<file path="config.mk">
export PLATFORM = ihp-sg13g2
export DESIGN_NAME = vending_machine_multi
export DESIGN_NICKNAME = d
export VERILOG_FILES = /design/src/rtl/vending_machine_multi.sv
export SDC_FILE = /design/constraint.sdc
export NUM_CORES = 1
export LEC_CHECK = 0
export BUFFER_PORTS_ARGS = -buffer_cell sg13g2_buf_2
export CORE_UTILIZATION = 51
export CTS_BUF_LIST = sg13g2_buf_8
export DETAILED_ROUTE_END_ITERATION = 16
export PLACE_DENSITY = 0.79
export SETUP_SLACK_MARGIN = 0.2
export SYNTH_ARGS = -nofsm -noshare
export SYNTH_HDL_FRONTEND = slang
export SYNTH_SLANG_ARGS = --single-unit
export TNS_END_PERCENT = 10
</file>
<file path="constraint.sdc">
create_clock -name clk -period 1.15 [get_ports clk]
set_clock_uncertainty 0.15 [all_clocks]
set_input_delay 0.1725 -clock clk [delete_from_list [all_inputs] [get_ports clk]]
set_output_delay 0.1725 -clock clk [all_outputs]
set_load 0.02 [all_outputs]
</file>
<file path="src/rtl/vending_machine_multi.sv">
// Multi-drink vending machine: coin collection, purchase, coin change.
// Ports: clk, rst (sync, active-high); coin_type, drink_sel, buy,
//   cancel in; vend, vend_id, change, coin_reject, buy_fail, credit,
//   busy out (all registered, credit/change in 50-won units).
module vending_machine_multi #(
    parameter int N_DRINK = 4,
    parameter int CREDIT_W = 4,
    parameter int MAX_CREDIT = 10,
    parameter logic [N_DRINK*CREDIT_W-1:0] PRICE_LIST =
        {4'd2, 4'd4, 4'd5, 4'd6},
    localparam int SEL_W = $clog2(N_DRINK)
) (
    input  logic                clk,
    input  logic                rst,
    input  logic [1:0]          coin_type,
    input  logic [SEL_W-1:0]    drink_sel,
    input  logic                buy,
    input  logic                cancel,
    output logic                vend,
    output logic [SEL_W-1:0]    vend_id,
    output logic [1:0]          change,
    output logic                coin_reject,
    output logic                buy_fail,
    output logic [CREDIT_W-1:0] credit,
    output logic                busy
);

    typedef enum logic [1:0] {
        COLLECT,
        VEND,
        CHANGE
    } state_t;

    state_t state, state_n;

    logic [CREDIT_W-1:0] residual, residual_n;
    logic [CREDIT_W-1:0] credit_n;
    logic                vend_n;
    logic [SEL_W-1:0]    vend_id_n;
    logic [1:0]          change_n;
    logic                reject_n;
    logic                fail_n;

    logic [CREDIT_W-1:0] price_tab [N_DRINK];
    logic [CREDIT_W-1:0] price;
    logic                sel_ok;
    logic [CREDIT_W:0]   coin_sum;

    // First coin of a refund drawn from credit (cancel path) and the
    // next coin drawn from residual (VEND/CHANGE path): 100 won first.
    logic [1:0]          cc_coin, rc_coin;
    logic [CREDIT_W-1:0] cc_rest, rc_rest;

    always_comb begin
        for (int i = 0; i < N_DRINK; i++) begin
            price_tab[i] = PRICE_LIST[i*CREDIT_W +: CREDIT_W];
        end
    end

    assign sel_ok = int'(drink_sel) < N_DRINK;
    assign price  = sel_ok ? price_tab[drink_sel] : '0;

    // coin_type 01/10 numerically equals its value in 50-won units.
    assign coin_sum = {1'b0, credit} + (CREDIT_W+1)'(coin_type);

    always_comb begin
        if (credit >= CREDIT_W'(2)) begin
            cc_coin = 2'b10;
            cc_rest = credit - CREDIT_W'(2);
        end else begin
            cc_coin = 2'b01;
            cc_rest = credit - CREDIT_W'(1);
        end
        if (residual >= CREDIT_W'(2)) begin
            rc_coin = 2'b10;
            rc_rest = residual - CREDIT_W'(2);
        end else begin
            rc_coin = 2'b01;
            rc_rest = residual - CREDIT_W'(1);
        end
    end

    always_comb begin
        state_n    = state;
        credit_n   = credit;
        residual_n = residual;
        vend_n     = 1'b0;
        vend_id_n  = '0;
        change_n   = 2'b00;
        reject_n   = 1'b0;
        fail_n     = 1'b0;
        unique case (state)
            COLLECT: begin
                if (cancel && credit != '0) begin
                    // First refund coin leaves on the cancel edge.
                    state_n    = CHANGE;
                    change_n   = cc_coin;
                    residual_n = cc_rest;
                    credit_n   = cc_rest;
                    reject_n   = coin_type != 2'b00;
                end else if (buy && sel_ok && credit >= price) begin
                    state_n    = VEND;
                    vend_n     = 1'b1;
                    vend_id_n  = drink_sel;
                    residual_n = credit - price;
                    credit_n   = credit - price;
                    reject_n   = coin_type != 2'b00;
                end else begin
                    // A refused buy still lets the coin through.
                    fail_n = buy;
                    if (coin_type == 2'b11) begin
                        reject_n = 1'b1;
                    end else if (coin_type != 2'b00) begin
                        if (coin_sum <= (CREDIT_W+1)'(MAX_CREDIT)) begin
                            credit_n = coin_sum[CREDIT_W-1:0];
                        end else begin
                            reject_n = 1'b1;
                        end
                    end
                end
            end
            VEND, CHANGE: begin
                reject_n = coin_type != 2'b00;
                if (residual == '0) begin
                    state_n  = COLLECT;
                    credit_n = '0;
                end else begin
                    state_n    = CHANGE;
                    change_n   = rc_coin;
                    residual_n = rc_rest;
                    credit_n   = rc_rest;
                end
            end
            default: begin
                state_n    = COLLECT;
                credit_n   = '0;
                residual_n = '0;
            end
        endcase
    end

    always_ff @(posedge clk) begin
        if (rst) begin
            state       <= COLLECT;
            credit      <= '0;
            residual    <= '0;
            vend        <= 1'b0;
            vend_id     <= '0;
            change      <= 2'b00;
            coin_reject <= 1'b0;
            buy_fail    <= 1'b0;
        end else begin
            state       <= state_n;
            credit      <= credit_n;
            residual    <= residual_n;
            vend        <= vend_n;
            vend_id     <= vend_id_n;
            change      <= change_n;
            coin_reject <= reject_n;
            buy_fail    <= fail_n;
        end
    end

    assign busy = state != COLLECT;

endmodule

</file>
==> results.yml, run 1 <==
logic_synthesis:
  synth_largest_area_cell: "dfrbpq_1"
  synth_comb_area_leader: "simple AND/OR/NAND/NOR gates"
  dominantRegCellSynth: "dfrbpq_1"
  syn_area_per_cell_um2: 13.84
  ys_types: 35
  synth_compound_area_share_pct: 18.75
  syn_inst: 158
  synth_simple_gate_area_share_pct: 33.78
  ys_seq_area_share_pct: 38.09
  yosys.area.top_type_share_pct: 38.09
  synth_xor_area_share_pct: 2.656
  yosys_warnings: 1
  yosys-top-cells-area: "dfrbpq_1 38%, a21oi_1 6.2%, o21ai_1 5.8%, nand2_1 5.6%, nor2_1 5.0%"
  ys_seq_elements: 17
  synth_mux_area_share_pct: 1.660
  netlist_area_um2: 2186
clock_network:
  clkSlewWorstSetupHoldPaths_ns: 0.03
  cts_buffers: 5
  cts.sinks: 17
  cts_hold_buf: 0
  ctsRootBufferMaster: "buf_8"
  h-tree-depth: 2
  cts_tree: "built"
  clockBufferDepth: 2
  clk_latency_ns: 0.14
drt:
  dr.first_iter.drc_count: 196
  wl_per_cell_um: 22.03
  drtPass1Iterations: 4
  antenna_left: 0
  drc_errors: 0
  vias: 1577
  wl_um: 5861
  via_per_inst: 5.929
critical_path:
  timing.rr.start: "credit[3]"
  rrSetupSlack_ns: -0.21
  endpoint_kind: "flop"
  worstSetupPathType: "reg2reg"
  worst_setup_path_start_kind: "flop"
  arrival_ns: 1.22
  critPathMaxFanout: 6
  required_ns: 1.02
  rr_endpoint: "credit[3]"
  rr_worst_depth: 6
power:
  cellPowerDensity_nw_per_um2: 1107
  ir_drop_uv: 13820
  leakagePower_nw: 68.60
hold_path:
  hold_path_class: "in2reg"
  whs_endpoint: "vend_id[0]"
  hold_start: "drink_sel[0]"
  hold_depth: 3
global_route:
  grt_max_degree: 9
  overflow: 0
  grt_pass1_wl_um: 8690
  first_global_vias: 1443
  antenna_found_initial: 0
  grt.total_usage_pct: 8.074
floorplanning:
  std_cell_rows: 16
  initial_utilization_pct: 55.79
  fp.dieH_um: 100.5
  nWellTaps: 0
  die_w_um: 100.5
  core_um2: 3919
  fp.dieArea_um2: 10100
  ios: 20
layout:
  syn_to_final_growth_pct: 44.98
  drive_gt1_share_pct: 22.18
  fin_cells: 266
  num-nets-final: 273
  fin_util_pct: 80.88
  fin_area_um2: 3170
  n_antenna_cell: 0
run_status:
  status: "complete, but fails checks"
  violations: "negative setup slack"
sta:
  drv_slew: 0
  setup_slack_ns: -0.2064
  slew_headroom_pct: 91.65
  drv_fanout: 0
  fmax_mhz: 737.3
  tightest_slew_ns: 0.2093
  min_period_ns: 1.356
  finalSetupViolCount: 16
  hold_viol: 0
  finalCritPeriodShare_pct: 117.9
  rsz0062_at_grt: "yes"
placement:
  portBuffers: 19
  placed_area_um2: 2879
  hpwlAfterDp_um: 4559
  place.gp.congestion: 0.4868
  dp.cells: 248
  post-place-ws_ns: -0.2401
job:
  maxCapViolations: 0
worst max-delay path by stage:
stage	from	end	slack, ns	depth (start not counted)
after floorplan	credit[0]	credit[0]	-0.14	7
after global placement	credit[1]	credit[2]	-0.15	6
after detailed placement	drink_sel[0]	residual[3]	-0.24	7
after CTS	credit[0]	credit[3]	-0.18	6
after global routing	credit[3]	credit[2]	-0.27	6
final	credit[3]	credit[3]	-0.21	6
metal layers:
layer | GRT usage [%] | wire length (µm)
Metal4 | 1.484 | 889
Metal2 | 21.43 | 2751
Metal5 | 0 | 12
Metal3 | 10.89 | 2208
report_power, final:
part,internal (mW),switching (mW),total [mW]
sequential,1.05,0.0891,1.14
clock,0.328,0.174,0.501
combinational,0.841,1.03,1.87
kinds of logic after synthesis:
kind of cell	count (synthesis)
AOI/OAI and AO/OA	40
xor gates and xnor gates	4
buffers and inverters	14
and+or+nand+nor	80
other	1
muxes	2
DFF	17
critical path, stage by stage, from the launching register on:
cell      delay [ns]
dfrbpq_1        0.21
or4_2           0.27
a21oi_2         0.13
o21ai_1         0.12
nand2b_2        0.18
nand3_1         0.07
nor2b_1         0.10
repair_timing:
item,CTS,global route
pin swaps,11,9
hold endpoints to repair,0,0
endpoints found under the setup margin,18,18
setup buffers,6,4
gates resized for setup,10,8
placed cells by master (no fill, tap or decap), types with 3 or more instances in the layout:
cell	synthesis	final
dfrbpq_1	17	14
buf_1	2	52
a21oi_1	15	14
a221oi_1	5	5
nor2b_1	5	5
nand3_1	6	6
nor2_1	15	13
buf_2	1	33
inv_1	8	10
or2_1	3	3
nand3b_1	4	4
nand2b_1	3	3
xnor2_1	3	3
nand4_1	4	4
tiehi	1	17
nor3_1	7	5
buf_8	0	6
buf_4	2	3
a21o_1	3	3
dfrbpq_2	0	3
and2_1	5	5
o21ai_1	14	14
nand2_1	17	16
layout make-up:
cell class / instances / area, µm²
Fill cell: 164 / 749.3
Multi-Input combinational cell: 126 / 1274
Clock inverter: 3 / 16.33
Tie cell: 17 / 123.4
Sequential cell: 17 / 838.3
Timing Repair Buffer: 89 / 743.9
Inverter: 9 / 56.25
Clock buffer: 5 / 117.9
synthesized netlist by cell type, types with 2 or more instances:
cell,count
xnor2_1,3
o21ai_1,14
nor3_1,7
nand3_1,6
a22oi_1,2
and2_1,5
a221oi_1,5
nand2_1,17
nand3b_1,4
a21o_1,3
dfrbpq_1,17
buf_4,2
a21oi_1,15
nor2b_1,5
nand2b_1,3
mux2_1,2
buf_1,2
nor2_1,15
nand4_1,4
or3_1,2
or2_1,3
inv_1,8
nor4_1,2
state kept, by name (all words and copies together), names as in the netlist:
register,cells
vend_id,2
change,2
buy_fail,1
coin_reject,1
residual,4
credit,4
vend,1
state,2
metrics by stage:
step	hold slack, ns	setup TNS, ns	power (mW)
6_report	0.1483	-2.175	3.509
5_1_grt	0.1586	-3.127	3.705
4_1_cts	0.1425	-1.704	3.365
3_5_place_dp	0.1927	-2.645	2.730
3_3_place_gp	0.1668	-1.719	2.632
2_1_floorplan	0.1090	-1.286	2.082
(Power assumes the default switching activity.)
==> run 2, diff against run 1 <==
==> constraint.sdc (replaced) <==
create_clock -name clk -period 1.15 [get_ports clk]
set_clock_uncertainty 0.15 [all_clocks]
set_input_delay 0.1725 -clock clk [delete_from_list [all_inputs] [get_ports clk]]
set_output_delay 0.1725 -clock clk [all_outputs]
set_load 0.005 [all_outputs]
==> run 2 against run 1 <==
  * The flow still finishes with violations (negative setup slack)
  * Register-to-register slack lost 0.03 ns
  * Wire length grew 1.2%
  * Largest cell class unchanged
  * Worst setup slack lost 0.031 ns
  * Worst hold slack gained 0.011 ns
  * Combinational power is essentially flat
  * Via count shrank 0.13%
  * Count of clock-buffer cells in the layout is the same
==> results.yml, run 2 (synthesis gave the netlist of run 1 again) <==
critical_path:
  endpoint_kind: "flop"
  arrival_ns: 1.23
  worstSetupPathType: "reg2reg"
  rr_worst_depth: 8
  cp_slowest_stage_delay_ns: 0.22
  slowest_stage: "dfrbpq_2"
  path_cells: "a21o_1, a221oi_1, buf_1, o21ai_1, buf_2, nand2_2, a21oi_2, a221oi_1"
  required_ns: 0.99
  critPathMaxFanout: 7
  worst_setup_path_start_kind: "flop"
  cpMostUsedCell: "a221oi_1"
layout:
  fin_cells: 267
  mostFrequentLayoutCell: "buf_1"
  top_regs: "credit: 4 flops, residual: 4 flops"
  syn_to_final_growth_pct: 46.47
  n_antenna_cell: 0
  num-nets-final: 274
  mostFrequentLayoutCells: "59 x buf_1, 27 x buf_2, 17 x tiehi"
  drive_gt1_share_pct: 21.72
  fin_util_pct: 81.71
drt:
  via_per_inst: 5.899
  drc_errors: 0
  antenna_left: 0
  vias: 1575
  wl_um: 5934
  dr.first_iter.drc_count: 156
  drtPass1Iterations: 4
  wl_per_cell_um: 22.22
floorplanning:
  ios: 20
  die_w_um: 100.5
  core_um2: 3919
  nWellTaps: 0
  fp.dieH_um: 100.5
  initial_utilization_pct: 55.79
  fp.dieArea_um2: 10100
  std_cell_rows: 16
global_route:
  grt_pass1_wl_um: 9223
  first_global_vias: 1453
  grt.total_usage_pct: 8.578
  grt_max_degree: 9
  overflow: 0
  antenna_found_initial: 0
power:
  p_sw_share_pct: 35.65
  leakagePower_nw: 65.50
  comb_power_share_pct: 52.8
  clkPwrFrac_pct: 14.5
  p_int_mw: 2.241
  seqPwrFrac_pct: 32.8
  cellPowerDensity_nw_per_um2: 1088
  ir_drop_uv: 16500
  p_sw_mw: 1.242
sta:
  rsz0062_at_grt: "yes"
  hold_viol: 0
  tightest_slew_ns: 0.2127
  fmax_mhz: 720.9
  setup_slack_ns: -0.2371
  min_period_ns: 1.387
  finalSetupViolCount: 14
  slew_headroom_pct: 91.52
  drv_slew: 0
  drv_fanout: 0
  finalCritPeriodShare_pct: 120.6
run_status:
  violations: "negative setup slack"
  status: "complete, but fails checks"
clock_network:
  clockBufferDepth: 2
  ctsRootBufferMaster: "buf_8"
  h-tree-depth: 2
  clkSlewWorstSetupHoldPaths_ns: 0.03
  clk_latency_ns: 0.14
  cts.sinks: 17
  cts_buffers: 5
  cts_tree: "built"
placement:
  dp.cells: 247
  portBuffers: 19
  place.gp.congestion: 0.4595
  hpwlAfterDp_um: 4214
job:
  maxCapViolations: 0
hold_path:
  hold_depth: 3
  hold_path_class: "in2reg"
==> run 2: changes by cell type in the layout (fill, tap and decap cells not counted), sizes merged <==
cell / delta
buf: +1
==> run 2: path summary, 6_finish.rpt <==
path / from / to / slack, ns
worst max register to register: credit[2] / residual[3] / -0.24
worst max-delay path: credit[2] / residual[3] / -0.24
worst min register to register: residual[0] / change[0] / 0.17
worst min-delay path: drink_sel[0] / vend_id[0] / 0.16
==> run 2: metrics by stage <==
stage               total power [mW]  hold slack [ns]  setup WS [ns]  TNS [ns]  area, µm²
finish                         3.483           0.1594        -0.2371    -2.424       3202
global route                   3.692           0.1662        -0.3065    -3.362       3202
CTS                            3.300           0.1513        -0.1458    -1.391       3126
detailed placement             2.658           0.1642        -0.2130    -2.062       2879
global placement               2.593           0.1657        -0.1615    -1.518       2879
floorplan                      2.016           0.1090        -0.1162   -0.9340       2302
==> run 2: power by group through the flow <==
stage / Clock (mW) / Sequential, mW / Combinational (mW)
2_1_floorplan: 0 / 1.13 / 0.886
3_3_place_gp: 0 / 1.13 / 1.47
3_5_place_dp: 0 / 1.13 / 1.53
4_1_cts: 0.508 / 1.13 / 1.66
5_1_grt: 0.532 / 1.16 / 2.00
6_report: 0.504 / 1.14 / 1.84
==> run 2: per-layer routing <==
layer	global-route usage, %	vias up	routed length (µm)
Metal2	23.90	684	2915
Metal3	11.42	108	2331
Metal1	-	779	-
Metal5	0	-	36
Metal4	0.6432	4	651
==> run 2: critical path: cells and delay by family, from the launching register on <==
kind / cells / cell delay, ns
buffers and inverters: 2 / 0.23
AND/OR/NAND/NOR: 1 / 0.07
flip-flops: 1 / 0.22
AO/OA/AOI/OAI: 5 / 0.56
==> run 2: repair_timing <==
action,CTS,global route
setup endpoints to repair,19,19
pin swaps,15,7
hold buffers,0,0
setup buffers,8,4
resized for setup,14,8
==> run 2: layout make-up <==
type	count	area, µm²
Multi-Input combinational cell	126	1305
Clock inverter	3	16.33
Fill cell	172	716.7
Sequential cell	17	840.1
Timing Repair Buffer	90	749.3
Tie cell	17	123.4
Inverter	9	50.80
Clock buffer	5	117.9
==> run 3, diff against run 2 <==
--- a/config.mk
+++ b/config.mk
@@ -5,7 +5,7 @@
 export SDC_FILE = /design/constraint.sdc
 export NUM_CORES = 1
 export LEC_CHECK = 0
-export BUFFER_PORTS_ARGS = -buffer_cell sg13g2_buf_2
+export BUFFER_PORTS_ARGS = -buffer_cell sg13g2_buf_4
 export CORE_UTILIZATION = 51
 export CTS_BUF_LIST = sg13g2_buf_8
 export DETAILED_ROUTE_END_ITERATION = 16
==> constraint.sdc (replaced) <==
create_clock -name clk -period 1.2 [get_ports clk]
set_clock_uncertainty 0.15 [all_clocks]
set_input_delay 0.18 -clock clk [delete_from_list [all_inputs] [get_ports clk]]
set_output_delay 0.18 -clock clk [all_outputs]
set_load 0.005 [all_outputs]
==> run 3 against run 2 <==
  * The flow still finishes with violations (negative setup slack)
  * Die area did not move
  * Non-clock buffer count decreased by 9
  * Critical path type unchanged
  * Total power is 2.7% lower
  * Maximum frequency up 0.39%
  * Sequential share of layout area fell by 0.31 points
  * Core utilization is 0.79 points higher
  * Combinational power fell by 2%
  * Largest cell class unchanged
  * Flip-flop and latch count is the same
==> results.yml, run 3 (synthesis gave the netlist of run 1 again) <==
run_status:
  status: "complete, but fails checks"
  violations: "negative setup slack"
sta:
  fmax_mhz: 723.8
  drv_fanout: 0
  rsz0062_at_grt: "yes"
  finalSetupViolCount: 14
  tightest_slew_ns: 0.1868
  drv_slew: 0
  slew_headroom_pct: 92.55
  hold_viol: 0
  setup_slack_ns: -0.1816
  finalCritPeriodShare_pct: 115.1
  min_period_ns: 1.382
layout:
  drive_gt1_share_pct: 24.03
  regArea_um2: 838.3
  multi_input_area_um2: 1317
  mostFrequentLayoutCells: "47 x buf_1, 22 x buf_4, 17 x nand2_1, 17 x tiehi"
  n_antenna_cell: 0
  fin_cells: 258
  num-nets-final: 265
  top_regs: "credit: 4 flops, residual: 4 flops"
  nFillCells: 150
  syn_to_final_growth_pct: 47.88
  mostFrequentLayoutCell: "buf_1"
critical_path:
  rr_worst_depth: 7
  cpMostUsedCell: "a21oi_2"
  worstSetupPathType: "reg2reg"
  cp_slowest_stage_delay_ns: 0.25
  path_cells: "or4_2, a21oi_2, o21ai_1, buf_2, nand2_2, a21oi_2, a221oi_1"
  worst_setup_path_start_kind: "flop"
  slowest_stage: "or4_2"
  arrival_ns: 1.22
  critPathMaxFanout: 8
  endpoint_kind: "flop"
  required_ns: 1.04
clock_network:
  cts.sinks: 17
  clockBufferDepth: 2
  cts_tree: "built"
  clk_latency_ns: 0.14
  ctsRootBufferMaster: "buf_8"
  clkSlewWorstSetupHoldPaths_ns: 0.03
  h-tree-depth: 2
  cts_buffers: 5
drt:
  antenna_left: 0
  via_per_inst: 5.876
  vias: 1516
  dr.first_iter.drc_count: 319
  drc_errors: 0
  wl_um: 5787
  wl_per_cell_um: 22.43
  drtPass1Iterations: 4
floorplanning:
  std_cell_rows: 16
  core_um2: 3919
  ios: 20
  die_w_um: 100.5
  fp.dieArea_um2: 10100
  initial_utilization_pct: 55.79
  nWellTaps: 0
  fp.dieH_um: 100.5
placement:
  hpwlAfterDp_um: 4137
  post-place-ws_ns: -0.2189
  portBuffers: 19
  dp.cells: 240
  place.gp.congestion: 0.4714
hold_path:
  hold_path_class: "in2reg"
  hold_depth: 3
global_route:
  antenna_found_initial: 0
  grt_pass1_wl_um: 8776
  first_global_vias: 1467
  overflow: 0
  grt.total_usage_pct: 8.213
  grt_max_degree: 9
power:
  cellPowerDensity_nw_per_um2: 1048
  ir_drop_uv: 8532
  leakagePower_nw: 69.07
job:
  maxCapViolations: 0
==> run 3: cell types whose count changed in the layout (fill, tap and decap cells not counted), moves of 2 or more <==
| cell | previous run | this run |
|---|---|---|
| buf_4 | 2 | 22 |
| nor2_1 | 12 | 10 |
| buf_2 | 27 | 12 |
| buf_8 | 7 | 5 |
| nor2_2 | 3 | 5 |
| buf_1 | 59 | 47 |
==> run 3: path summary, 6_finish.rpt <==
check                           slack (ns)          end        start
worst min register to register        0.19    change[0]  residual[0]
worst max-delay path                 -0.18  residual[3]    credit[2]
worst min-delay path                  0.11     state[0]          buy
worst max register to register       -0.18  residual[3]    credit[2]
==> run 3: final cells by class <==
cell class,count,share of cell area (%)
inverter,9,1.571
sequential,17,25.93
multi-input combinational,126,40.74
clock inverter,3,0.5051
timing repair buffer,81,23.79
tie,17,3.816
clock buffer,5,3.648
==> run 3: per-layer routing <==
metal / GRT usage [%] / wire (µm) / vias up
Metal4: 0.7422 / 642 / 0
Metal2: 21.67 / 2847 / 672
Metal3: 11.76 / 2296 / 93
Metal1: - / - / 751
Metal5: 0 / 0 / -
==> run 3: what timing repair did <==
| item | CTS | global route |
|---|---|---|
| endpoints found under the setup margin | 19 | 19 |
| pin swaps | 10 | 7 |
| gates resized for setup | 11 | 13 |
| setup buffers | 7 | 3 |
| hold buffers | 0 | 0 |
==> run 3: where the power goes <==
part           switching [mW]  internal [mW]
clock                   0.169          0.314
combinational           0.943          0.856
sequential             0.0979           1.01
total                    1.21           2.18
==> run 3: stage by stage <==
| stage | util [%] | cell area (µm²) | hold WS [ns] | TNS, ns | total power [mW] |
|---|---|---|---|---|---|
| global route | 82.50 | 3233 | 0.1203 | -2.732 | 3.592 |
| floorplan | - | 2302 | 0.1165 | -0.4161 | 1.932 |
| detailed placement | 74.49 | 2919 | 0.1830 | -1.760 | 2.587 |
| finish | 82.50 | 3233 | 0.1137 | -1.628 | 3.388 |
| global placement | 74.49 | 2919 | 0.1678 | -1.172 | 2.519 |
| CTS | 80.28 | 3146 | 0.09716 | -0.9990 | 3.206 |
==> run 3: critical path: cells and delay by family, from the launching register on <==
family                 cells  cell delay, ns
buffers and inverters      1            0.12
DFF                        1            0.22
AOI/OAI and AO/OA          4            0.43
and+or+nand+nor            2            0.32
